<file path="config.mk">
export PLATFORM = asap7
export DESIGN_NAME = trigger_counter_bank
export DESIGN_NICKNAME = d
export VERILOG_FILES = /design/src/rtl/trigger_pkg.sv /design/src/rtl/trigger_chan_counter.sv /design/src/rtl/trigger_counter_bank.sv
export SDC_FILE = /design/constraint.sdc
export NUM_CORES = 1
export LEC_CHECK = 0
export BUFFER_PORTS_ARGS = -buffer_cell BUFx2_ASAP7_75t_R
export CORE_AREA = 1.5 1.5 17.4 25.5
export CORNER = BC
export DETAILED_ROUTE_END_ITERATION = 10
export DIE_AREA = 0 0 18.9 27
export PLACE_DENSITY = 0.78
export SLEW_MARGIN = 10
export SYNTH_ARGS = -nofsm -noshare
export SYNTH_HDL_FRONTEND = slang
export SYNTH_HIERARCHICAL = 1
export SYNTH_MINIMUM_KEEP_SIZE = 0
export SYNTH_SLANG_ARGS = --single-unit
</file>
<file path="constraint.sdc">
# times in ps, capacitances in fF
create_clock -name clk -period 200 [get_ports clk]
set_input_delay 10 -clock clk [delete_from_list [all_inputs] [get_ports clk]]
set_output_delay 10 -clock clk [all_outputs]
set_load 0.5 [all_outputs]
</file>
<file path="src/rtl/trigger_pkg.sv">
// rtl/trigger_pkg.sv - shared defaults and helpers for the trigger counter bank
package trigger_pkg;

  localparam int DEF_NCHAN = 5;
  localparam int DEF_CNT_W = 20;

  // Channel-index width: ceil(log2(n)), never narrower than one bit.
  function automatic int chan_w(input int n);
    int w;
    w = 1;
    while ((1 << w) < n) w = w + 1;
    return w;
  endfunction

endpackage

</file>
<file path="src/rtl/trigger_chan_counter.sv">
// rtl/trigger_chan_counter.sv - one channel: live saturating counter plus frozen snapshot
module trigger_chan_counter
  import trigger_pkg::*;
#(
  parameter int CNT_W = DEF_CNT_W
) (
  input  logic             clk,
  input  logic             reset,
  input  logic             swap,
  input  logic             trig,
  output logic [CNT_W-1:0] live_cnt,
  output logic             live_sat,
  output logic [CNT_W-1:0] snap_cnt,
  output logic             snap_sat
);

  localparam logic [CNT_W-1:0] CNT_MAX = '1;

  // Count triggers into the live buffer; on swap freeze the old count and
  // restart, with a trigger in the swap cycle credited to the new buffer.
  always_ff @(posedge clk) begin
    if (reset) begin
      live_cnt <= '0;
      live_sat <= 1'b0;
      snap_cnt <= '0;
      snap_sat <= 1'b0;
    end else if (swap) begin
      snap_cnt <= live_cnt;
      snap_sat <= live_sat;
      live_cnt <= trig ? CNT_W'(1) : '0;
      live_sat <= 1'b0;
    end else if (trig) begin
      if (live_cnt == CNT_MAX) begin
        live_sat <= 1'b1;
      end else begin
        live_cnt <= live_cnt + CNT_W'(1);
      end
    end
  end

endmodule

</file>
<file path="src/rtl/trigger_counter_bank.sv">
// rtl/trigger_counter_bank.sv - per-channel trigger counters with double-buffered snapshot readout
module trigger_counter_bank
  import trigger_pkg::*;
#(
  parameter int NCHAN = DEF_NCHAN,
  parameter int CNT_W = DEF_CNT_W,
  parameter int CH_W  = chan_w(NCHAN)
) (
  input  logic                   clk,
  input  logic                   reset,
  input  logic                   swap,
  input  logic [NCHAN-1:0]       trig,
  output logic [NCHAN*CNT_W-1:0] live_cnt,
  output logic [NCHAN-1:0]       live_sat,
  input  logic                   rd_req,
  input  logic [CH_W-1:0]        rd_chan,
  output logic                   rd_valid,
  output logic [CNT_W-1:0]       rd_data,
  output logic                   rd_sat,
  output logic                   rd_err,
  output logic                   snap_pending,
  output logic                   snap_overrun
);

  logic [CNT_W-1:0] snap_cnt [NCHAN];
  logic [NCHAN-1:0] snap_sat;

  logic [NCHAN-1:0] rd_mask;
  logic [NCHAN-1:0] rd_mask_nxt;
  logic             swap_seen;
  logic             swap_seen_nxt;
  logic             pending_nxt;

  logic [NCHAN-1:0] rd_onehot;
  logic             rd_hit;
  logic [CNT_W-1:0] rd_mux_data;
  logic             rd_mux_sat;

  for (genvar i = 0; i < NCHAN; i++) begin : g_chan
    trigger_chan_counter #(
      .CNT_W(CNT_W)
    ) u_chan (
      .clk     (clk),
      .reset   (reset),
      .swap    (swap),
      .trig    (trig[i]),
      .live_cnt(live_cnt[i*CNT_W +: CNT_W]),
      .live_sat(live_sat[i]),
      .snap_cnt(snap_cnt[i]),
      .snap_sat(snap_sat[i])
    );
  end

  // Decode the requested channel; out-of-range indices select nothing.
  always_comb begin
    rd_onehot   = '0;
    rd_mux_data = '0;
    rd_mux_sat  = 1'b0;
    for (int i = 0; i < NCHAN; i++) begin
      if (rd_chan == CH_W'(i)) begin
        rd_onehot[i] = 1'b1;
        rd_mux_data  = snap_cnt[i];
        rd_mux_sat   = snap_sat[i];
      end
    end
    rd_hit = |rd_onehot;
  end

  // Next read-mask state: a swap wins over a same-cycle read, so that read
  // never marks the freshly taken snapshot.
  always_comb begin
    rd_mask_nxt = rd_mask;
    if (swap) begin
      rd_mask_nxt = '0;
    end else if (rd_req) begin
      rd_mask_nxt = rd_mask | rd_onehot;
    end
    swap_seen_nxt = swap_seen | swap;
    pending_nxt   = swap_seen_nxt & ~(&rd_mask_nxt);
  end

  // Read-tracking, overrun and the registered read response.
  always_ff @(posedge clk) begin
    if (reset) begin
      rd_mask      <= '0;
      swap_seen    <= 1'b0;
      snap_pending <= 1'b0;
      snap_overrun <= 1'b0;
      rd_valid     <= 1'b0;
      rd_data      <= '0;
      rd_sat       <= 1'b0;
      rd_err       <= 1'b0;
    end else begin
      rd_mask      <= rd_mask_nxt;
      swap_seen    <= swap_seen_nxt;
      snap_pending <= pending_nxt;
      if (swap && snap_pending) begin
        snap_overrun <= 1'b1;
      end
      rd_valid <= rd_req;
      rd_err   <= rd_req & ~rd_hit;
      rd_data  <= (rd_req && rd_hit) ? rd_mux_data : '0;
      rd_sat   <= rd_req & rd_hit & rd_mux_sat;
    end
  end

endmodule

</file>
==> flow_summary_export.csv, run 1 <==
group,metric,value,unit
critical_path,startpoint_type,"register",
die,coreArea,377,µm²
clock_network,cts-htree-levels,1,
route,routed_wl,3.74,mm
timing,slew_headroom,0.694,
placed_design,place_hpwl,2.93,mm
clock_network,clock_path_buffers,3,
global_route,track_usage,0.0846,
critical_path,r2r.worst_path.cells,5,
timing,grt_setup_unrepaired,"yes",
critical_path,end_kind,"register",
route,viasPerCell,7.05,
die,die_area,510,µm²
hold_path,min_path_cells,4,
placed_design,dp_slack,-9.44,ps
yosys,synth_ff_type,"DFFHQNx1",
critical_path,worst-r2r-setup-slack,-3,ps
yosys,ys_warn_count,37,
global_route,grt_pass1_vias,11442,
critical_path,cp.required,253,ps
status,outcome,"finished, violations left",
yosys,ys_seq_area_frac,0.420,
critical_path,r2r-start,"g_chan[2].u_chan/live_cnt[3]$_SDFFE_PP0P_",
timing,fin_worst_skew,6.96,ps
cells_and_area,diodes,0,
placed_design,gp_congestion,0.600,
run,cap_violations,0,
hold_path,hold_path_end,"g_chan[1].u_chan/live_cnt[19]$_SDFFE_PP0P_",
timing,setup_ws,-2.82,ps
yosys,synth_area_per_cell,0.127,µm²
power,p_total,3.48,mW
route,drt_iter0_drc,257,
hold_path,hp-start,"reset",
die,num_rows,88,
yosys,yosysUniqueCellTypes,41,
die,die_x,18.9,µm
die,pin_count,142,
cells_and_area,final_util,0.520,
critical_path,arrival,256,ps
timing,setup_viol,4,
die,initial_core_util,0.444,
cells_and_area,stdcell_count,1747,
route,drc,0,
timing,slew_viol_final,0,
timing,fin_crit,203,ps
critical_path,cp_max_fo,5,
global_route,grt_first_pass_wirelength,5.75,mm
hold_path,hp-class,"in2reg",
cells_and_area,nets,1576,
critical_path,r2r_end,"g_chan[2].u_chan/live_cnt[18]$_SDFFE_PP0P_",
route,postRouteAntennaNets,0,
yosys,yosys.area.top_type,"DFFHQNx1",
timing,period_share,1.01,
yosys,syn_nets,1327,
critical_path,crit_top_cell,"OR4x2",
clock_network,cts-buffers-inserted,13,
status,violations,"negative setup slack",
critical_path,crit_path_max_incr_delay,44,ps
route,wl_per_cell,2.14,µm
timing,hold_viol,0,
power,powerDensity,17700,nW/µm²
critical_path,crit_type,"reg2reg",
yosys,yosysMostFrequentCell,"INVx1",
clock_network,cts_tree,"done",
yosys,ys_top_cells_by_area,"DFFHQNx1 42%, OA211x2 8.9%, INVx1 6.6%, NAND2x1 6.6%, OAI21x1 3.6%",
critical_path,cp_slowest_cell,"OR5x1",
clock_network,clk_latency,63,ps
yosys,synth_area,167,µm²
global_route,grt_max_degree,32,
clock_network,clk_pin_slew_worst_paths,15,ps
cells_and_area,area_delta_synth_final,17.2,%
clock_network,clock-root-buffer,"BUFx8",
yosys,synthCells,1315,
yosys,synth_seq_cells,241,
cells_and_area,drive_above_1_share,0.410,
die,die_h,27,µm
timing,worst_pin_slew,97.8,ps
power,p_leak,136,nW
placed_design,placed_cells,1694,
route,drtPass1Iterations,4,
timing,fin_tns_setup,-5.54,ps
power,ir_worst_vdd,0.0127,V
yosys,synth_top_area_frac,0.420,
yosys,synthTopCellsByCount,"254 x INVx1, 241 x DFFHQNx1, 127 x OA211x2, 126 x NAND2x1, 57 x BUFx2",
timing,fmax,4930,MHz
global_route,gr-total-overflow,0,
clock_network,cts.sinks,241,
critical_path,cp_cell_sequence,"OR5x1 -> OR4x2 -> OR4x2 -> OAI21x1 -> AND3x2",
placed_design,portBuffers,141,
yosys,async_flop_share,0,
route,num_vias,12323,
==> area by class of cell <==
type	count	area, µm²
Clock buffer	19	4.46
Tap cell	176	5.13
Sequential cell	241	70.3
Fill cell	1872	181
Multi-Input combinational cell	741	79.1
Timing Repair Buffer	312	25.2
Inverter	255	11.2
Clock inverter	3	0.569
==> layer usage <==
layer	wire, µm	track usage	vias to the layer above	part of all wire
M1	-	-	4885	-
M2	1290	0.170	6669	0.35
M3	2070	0.199	666	0.55
M4	260	0.0157	101	0.070
M5	114	0.0194	2	0.031
M6	1	0	0	0.00027
M7	0	0	-	0
==> through the flow <==
step | instance area, µm² | hold slack (ps)
after floorplan | 167 | 9.46
after global placement | 189 | 32.1
after detailed placement | 189 | 31.8
after CTS | 196 | 1.20
after global routing | 196 | 3.06
final | 196 | 1.94
==> repair_timing <==
item / in CTS / in global routing
resized for setup: 0 / 0
pin swaps: 7 / 1
endpoints found under the setup margin: 14 / 7
hold buffers: 27 / 0
setup buffers: 3 / 1
endpoints found under the hold margin: 48 / 0
==> cells by family after synthesis <==
group	Yosys count	share of synthesized area
DFF	241	0.420
and+or+nand+nor	424	0.242
xor gates and xnor gates	16	0.0160
buffers and inverters	333	0.107
AOI/OAI and AO/OA	301	0.215
==> cells in the final DEF, fill, tap and decap left out, types with 6 or more instances in the layout <==
cell type  synthesis  final
INVx1            254    254
DFFHQNx1         241    237
BUFx2             57    169
BUFx3              8    138
OA211x2          127    127
NAND2x1          126    126
AND2x2            53     53
OAI21x1           51     51
OR3x1             50     50
AO21x1            43     43
AND3x1            42     42
OR2x2             25     25
OR4x1             22     22
NOR2x1            22     22
AO22x1            21     21
AO222x2           21     21
AND2x4            18     18
OR4x2             18     18
OR5x1             15     15
AOI21x1           14     14
OA21x2            10     10
BUFx16f            0     10
XNOR2x1            8      8
XNOR2x2            8      8
AND4x1             7      7
BUFx6f            11      6
==> where the power goes <==
group | leakage [nW] | switching (mW) | internal, mW
Sequential | 39.6 | 0.0150 | 1.86
Clock | 4.64 | 0.641 | 0.624
Combinational | 91.6 | 0.187 | 0.149
==> worst max-delay path: cells and delay by family, from the launching register on <==
family,cells,cell delay (ps)
flops,1,38
compound gates,1,11
simple gates,4,142
==> flip-flops by register name (all words and copies together), names as in the netlist <==
register / flops
swap_seen: 1
g_chan.u_chan/live_sat: 5
rd_sat: 1
snap_overrun: 1
rd_err: 1
rd_mask: 5
g_chan.u_chan/live_cnt: 100
rd_valid: 1
g_chan.u_chan/snap_sat: 5
g_chan.u_chan/snap_cnt: 100
rd_data: 20
snap_pending: 1
==> worst max-delay path by stage <==
stage	startpoint	to	slack, ps	cells after the start
after detailed placement	g_chan[2].u_chan/live_cnt[1]$_SDFFE_PP0P_	g_chan[2].u_chan/live_cnt[18]$_SDFFE_PP0P_	-9	5
final	g_chan[2].u_chan/live_cnt[3]$_SDFFE_PP0P_	g_chan[2].u_chan/live_cnt[18]$_SDFFE_PP0P_	-3	5
after floorplan	g_chan[0].u_chan/live_cnt[1]$_SDFFE_PP0P_	g_chan[0].u_chan/live_cnt[18]$_SDFFE_PP0P_	-17	5
after global routing	g_chan[2].u_chan/live_cnt[3]$_SDFFE_PP0P_	g_chan[2].u_chan/live_cnt[18]$_SDFFE_PP0P_	-9	5
after CTS	g_chan[2].u_chan/live_cnt[3]$_SDFFE_PP0P_	g_chan[2].u_chan/live_cnt[18]$_SDFFE_PP0P_	-4	5
after global placement	g_chan[2].u_chan/live_cnt[1]$_SDFFE_PP0P_	g_chan[2].u_chan/live_cnt[18]$_SDFFE_PP0P_	-8	5
No activity file was read; power rests on OpenSTA's default activity.
==> run 2: changes to the inputs <==
--- a/config.mk
+++ b/config.mk
@@ -10,7 +10,7 @@
 export CORNER = BC
 export DETAILED_ROUTE_END_ITERATION = 10
 export DIE_AREA = 0 0 18.9 27
-export PLACE_DENSITY = 0.78
+export PLACE_DENSITY = 0.69
 export SLEW_MARGIN = 10
 export SYNTH_ARGS = -nofsm -noshare
 export SYNTH_HDL_FRONTEND = slang
==> run 2 against run 1 <==
The run still ends with negative setup slack unresolved. Sequential share of layout area decreased by 0.22 points. Core utilization up 0.32 points. Non-clock buffer count increased by 5. Count of clock-buffer cells in the layout down 1.
==> flow_summary_export.csv, run 2 (synthesis results as in run 1) <==
group,metric,value,unit
status,outcome,"finished, violations left",
status,violations,"negative setup slack",
route,top_layer_used,"M5",
die,die_h,27,µm
cells_and_area,multi_input_area,79.1,µm²
clock_network,cts_tree,"done",
timing,period_share,1.01,
hold_path,hold_path_end,"g_chan[4].u_chan/snap_cnt[14]$_SDFFE_PP0P_",
route,wl_per_cell,2.14,µm
placed_design,portBuffers,141,
cells_and_area,drive_above_1_share,0.412,
timing,setup_ws,-1.03,ps
timing,slew_viol_final,0,
cells_and_area,area_delta_synth_final,17.9,%
critical_path,crit_type,"reg2reg",
critical_path,startpoint_type,"register",
critical_path,r2r_end,"g_chan[3].u_chan/live_cnt[13]$_SDFFE_PP0P_",
route,postRouteAntennaNets,0,
critical_path,cp.required,256,ps
cells_and_area,diodes,0,
critical_path,cp_max_fo,5,
power,ir_worst_vdd,0.0122,V
timing,fin_worst_skew,6.27,ps
hold_path,hp-start,"swap",
placed_design,gp_congestion,0.585,
timing,grt_setup_unrepaired,"yes",
hold_path,hp-class,"in2reg",
route,wirelength_m2,1.39,mm
route,viasPerCell,7.00,
clock_network,clk_latency,65,ps
die,coreArea,377,µm²
clock_network,clk_pin_slew_worst_paths,16,ps
route,num_vias,12263,
run,cap_violations,0,
timing,setup_viol,1,
hold_path,min_path_cells,3,
clock_network,cts.sinks,241,
timing,worst_pin_slew,101,ps
route,wl_m3,1.96,mm
clock_network,cts-buffers-inserted,14,
route,drt_iter0_drc,315,
timing,fin_crit,201,ps
route,drtPass1Iterations,4,
critical_path,r2r.worst_path.cells,6,
die,die_x,18.9,µm
cells_and_area,nets,1582,
critical_path,worst-r2r-setup-slack,-1,ps
power,p_total,3.60,mW
placed_design,place_hpwl,2.89,mm
global_route,gr-total-overflow,0,
global_route,grt_first_pass_wirelength,5.79,mm
critical_path,end_kind,"register",
cells_and_area,n_fill_cell,2017,
die,pin_count,142,
clock_network,cts-htree-levels,1,
die,die_area,510,µm²
critical_path,arrival,257,ps
critical_path,r2r-start,"g_chan[3].u_chan/live_cnt[1]$_SDFFE_PP0P_",
die,num_rows,88,
clock_network,clock-root-buffer,"BUFx8",
cells_and_area,register_area,70.3,µm²
route,dr_wl_m4,275,µm
route,drc,0,
power,p_leak,137,nW
clock_network,clock_path_buffers,3,
timing,fmax,4970,MHz
cells_and_area,mostFrequentLayoutCell,"INVx1",
timing,slew_headroom,0.686,
route,routed_wl,3.76,mm
cells_and_area,top_regs,"g_chan.u_chan/live_cnt: 100 flops, g_chan.u_chan/snap_cnt: 100 flops, rd_data: 20 flops",
cells_and_area,most-common-layout-cells,"254 x INVx1, 237 x DFFHQNx1, 172 x BUFx2, 137 x BUFx3, 127 x OA211x2",
global_route,grt_max_degree,59,
die,initial_core_util,0.444,
global_route,grt_pass1_vias,11243,
placed_design,dp_slack,-8.47,ps
power,powerDensity,18200,nW/µm²
timing,hold_viol,0,
global_route,track_usage,0.0853,
==> run 2: worst max-delay path, stage by stage, from the launching register on <==
cell and delay (ps):
DFFHQNx2 42, OR5x1 42, OR4x2 40, BUFx3 18, OR3x1 24, NAND2x1 9, AND3x1 18
==> run 2: what timing repair did <==
item | in CTS | in global routing
setup endpoints to repair | 3 | 17
pin swaps | 1 | 13
setup buffers | 0 | 3
hold endpoints to repair | 52 | 0
cloned | 0 | 0
resized for setup | 0 | 0
hold buffers | 31 | 0
==> run 2: final cells by class <==
type / count / area share
clock buffer: 18 / 0.0254
clock inverter: 5 / 0.00370
inverter: 255 / 0.0568
multi-input combinational: 741 / 0.401
sequential: 241 / 0.357
tap: 176 / 0.0260
timing repair buffer: 317 / 0.130
==> run 2: layer usage <==
| metal | vias up | GRT usage |
|---|---|---|
| M1 | 4897 | - |
| M2 | 6649 | 0.180 |
| M3 | 616 | 0.189 |
| M4 | 101 | 0.0180 |
| M5 | 0 | 0.0230 |
| M6 | 0 | 0 |
| M7 | - | 0 |
==> run 2: where the power goes <==
group          leakage [nW]  internal [mW]  switching, mW
Clock                  5.35          0.718          0.661
Sequential             39.6           1.86         0.0148
Combinational          92.4          0.150          0.188
==> run 2: how the worst max path moves through the flow <==
stage	startpoint	endpoint	slack, ps
2_1_floorplan	g_chan[0].u_chan/live_cnt[1]$_SDFFE_PP0P_	g_chan[0].u_chan/live_cnt[18]$_SDFFE_PP0P_	-17
3_3_place_gp	g_chan[3].u_chan/live_cnt[1]$_SDFFE_PP0P_	g_chan[3].u_chan/live_cnt[18]$_SDFFE_PP0P_	-7
3_5_place_dp	g_chan[3].u_chan/live_cnt[1]$_SDFFE_PP0P_	g_chan[3].u_chan/live_cnt[18]$_SDFFE_PP0P_	-8
4_1_cts	g_chan[2].u_chan/live_cnt[1]$_SDFFE_PP0P_	g_chan[2].u_chan/live_cnt[18]$_SDFFE_PP0P_	0.4
5_1_grt	g_chan[3].u_chan/live_cnt[1]$_SDFFE_PP0P_	g_chan[3].u_chan/live_cnt[13]$_SDFFE_PP0P_	-5
6_report	g_chan[3].u_chan/live_cnt[1]$_SDFFE_PP0P_	g_chan[3].u_chan/live_cnt[13]$_SDFFE_PP0P_	-1
==> run 2: through the flow <==
stage	area, µm²	instances	util	TNS [ps]	hold slack [ps]
2_1_floorplan	167	1315	-	-282	9.46
3_3_place_gp	189	1696	0.501	-22.2	30.7
3_5_place_dp	189	1696	0.501	-37.1	30.3
4_1_cts	197	1750	0.522	0	0.218
5_1_grt	197	1753	0.523	-13.6	1.23
6_report	197	1753	0.523	-1.03	0.369
==> run 3: changes to the inputs <==
--- a/config.mk
+++ b/config.mk
@@ -10,7 +10,7 @@
 export CORNER = BC
 export DETAILED_ROUTE_END_ITERATION = 10
 export DIE_AREA = 0 0 18.9 27
-export PLACE_DENSITY = 0.69
+export PLACE_DENSITY_LB_ADDON = 0.2
 export SLEW_MARGIN = 10
 export SYNTH_ARGS = -nofsm -noshare
 export SYNTH_HDL_FRONTEND = slang
==> run 3 against run 2 <==
The flow now finishes without violations. Sequential power is essentially flat. Via count shrank 1.1%. Count of clock-buffer cells in the layout rose by 1. Non-clock buffer count stayed put. Worst hold slack better by 2.8 ps. First-iteration DRC count increased by 13%.
==> flow_summary_export.csv, run 3 (synthesis results as in run 1) <==
group,metric,value,unit
route,wl_per_cell,2.17,µm
critical_path,cp_max_fo,7,
global_route,grt_first_pass_wirelength,5.87,mm
timing,setup_viol,0,
timing,slew_viol_final,0,
die,die_area,510,µm²
timing,grt_setup_unrepaired,"yes",
global_route,track_usage,0.0866,
route,drc,0,
global_route,gr-total-overflow,0,
status,outcome,"finished clean",
clock_network,cts_tree,"done",
cells_and_area,mostFrequentLayoutCell,"INVx1",
clock_network,clock_path_buffers,3,
power,p_total,3.62,mW
clock_network,clock-root-buffer,"BUFx8",
timing,slew_headroom,0.687,
power,powerDensity,18300,nW/µm²
placed_design,portBuffers,141,
critical_path,end_kind,"register",
power,ir_worst_vdd,0.0130,V
cells_and_area,most-common-layout-cells,"254 x INVx1, 237 x DFFHQNx1, 166 x BUFx2, 138 x BUFx3, 127 x OA211x2",
global_route,grt_pass1_vias,11221,
route,viasPerCell,6.93,
die,initial_core_util,0.444,
route,postRouteAntennaNets,0,
cells_and_area,final_util,0.523,
die,die_h,27,µm
timing,fmax,5010,MHz
die,die_x,18.9,µm
clock_network,clk_latency,62,ps
clock_network,cts_resized,0,
run,cap_violations,0,
clock_network,clk_pin_slew_worst_paths,17,ps
clock_network,cts-htree-levels,1,
cells_and_area,n_fill_cell,2002,
clock_network,cts.sinks,241,
placed_design,gp_congestion,0.587,
critical_path,startpoint_type,"register",
die,coreArea,377,µm²
timing,fin_crit,199,ps
timing,fin_worst_skew,5.76,ps
timing,worst_pin_slew,100,ps
timing,hold_viol,0,
critical_path,arrival,252,ps
cells_and_area,top_regs,"g_chan.u_chan/live_cnt: 100 flops, g_chan.u_chan/snap_cnt: 100 flops, rd_data: 20 flops",
timing,period_share,0.997,
die,num_rows,88,
clock_network,cts-buffers-inserted,13,
route,routed_wl,3.80,mm
cells_and_area,nets,1581,
route,drtPass1Iterations,4,
cells_and_area,area_delta_synth_final,18.0,%
power,p_leak,137,nW
route,num_vias,12129,
placed_design,place_hpwl,2.95,mm
critical_path,cp.required,252,ps
hold_path,hp-class,"in2reg",
die,pin_count,142,
critical_path,crit_type,"reg2reg",
route,drt_iter0_drc,355,
cells_and_area,diodes,0,
cells_and_area,drive_above_1_share,0.411,
global_route,grt_max_degree,29,
==> run 3: cell types whose count changed in the layout (fill, tap and decap cells not counted), sizes merged <==
cell / delta
INV: -2
BUF: +1
CKINVDC: -1
==> run 3: cell type report <==
type	count	area (µm²)	area share
multi-input combinational	741	79.1	0.401
sequential	241	70.3	0.356
timing repair buffer	317	26.0	0.132
inverter	255	11.2	0.0567
clock buffer	19	5.42	0.0275
tap	176	5.13	0.0260
clock inverter	2	0.146	0.000739
==> run 3: final timing paths <==
path                                                  start                                          to  slack, ps  depth (start not counted)
hold / removal                                        reset  g_chan[1].u_chan/live_cnt[19]$_SDFFE_PP0P_          3                          4
setup / recovery  g_chan[0].u_chan/live_cnt[3]$_SDFFE_PP0P_  g_chan[0].u_chan/live_cnt[19]$_SDFFE_PP0P_        0.5                          5
setup reg to reg  g_chan[0].u_chan/live_cnt[3]$_SDFFE_PP0P_  g_chan[0].u_chan/live_cnt[19]$_SDFFE_PP0P_        0.5                          5
hold reg to reg                       rd_mask[3]$_SDFF_PP0_                       rd_mask[3]$_SDFF_PP0_         36                          1
==> run 3: per-layer routing <==
layer  GRT usage  routed length [µm]  vias up
M7             0                   0        -
M5        0.0143                  84        0
M1             -                   -     4897
M2         0.187                1430     6590
M3         0.196                2040      547
M4        0.0176                 243       95
M6             0                   0        0
==> run 3: timing repair <==
action                                  in CTS  in global routing
pin swaps                                    6                  4
setup buffers                                5                  2
hold endpoints to repair                    52                  0
endpoints found under the setup margin      23                  7
hold buffers                                26                  0
==> run 3: power by group <==
group / switching, mW / internal [mW] / leakage (nW) / total (mW)
Combinational: 0.188 / 0.153 / 92.4 / 0.341
Sequential: 0.0145 / 1.87 / 39.6 / 1.88
Clock: 0.623 / 0.775 / 5.50 / 1.40
==> run 3: metrics by stage <==
stage	TNS, ps	worst slack (ps)	hold slack, ps	std cells	instance area [µm²]
floorplan	-282	-17.2	9.46	1315	167
global placement	-146	-11.5	32.0	1697	189
detailed placement	-184	-13.7	31.5	1697	189
CTS	-0.135	-0.135	1.39	1749	197
global route	-2.81	-1.72	1.99	1751	197
finish	0	0.511	3.21	1751	197
==> run 3: worst max-delay path, cell delays in order (launching register included) <==
cell and delay [ps]:
DFFHQNx1 40, OR5x1 38, OR4x2 40, OR3x2 28, OR5x1 35, OAI21x1 7
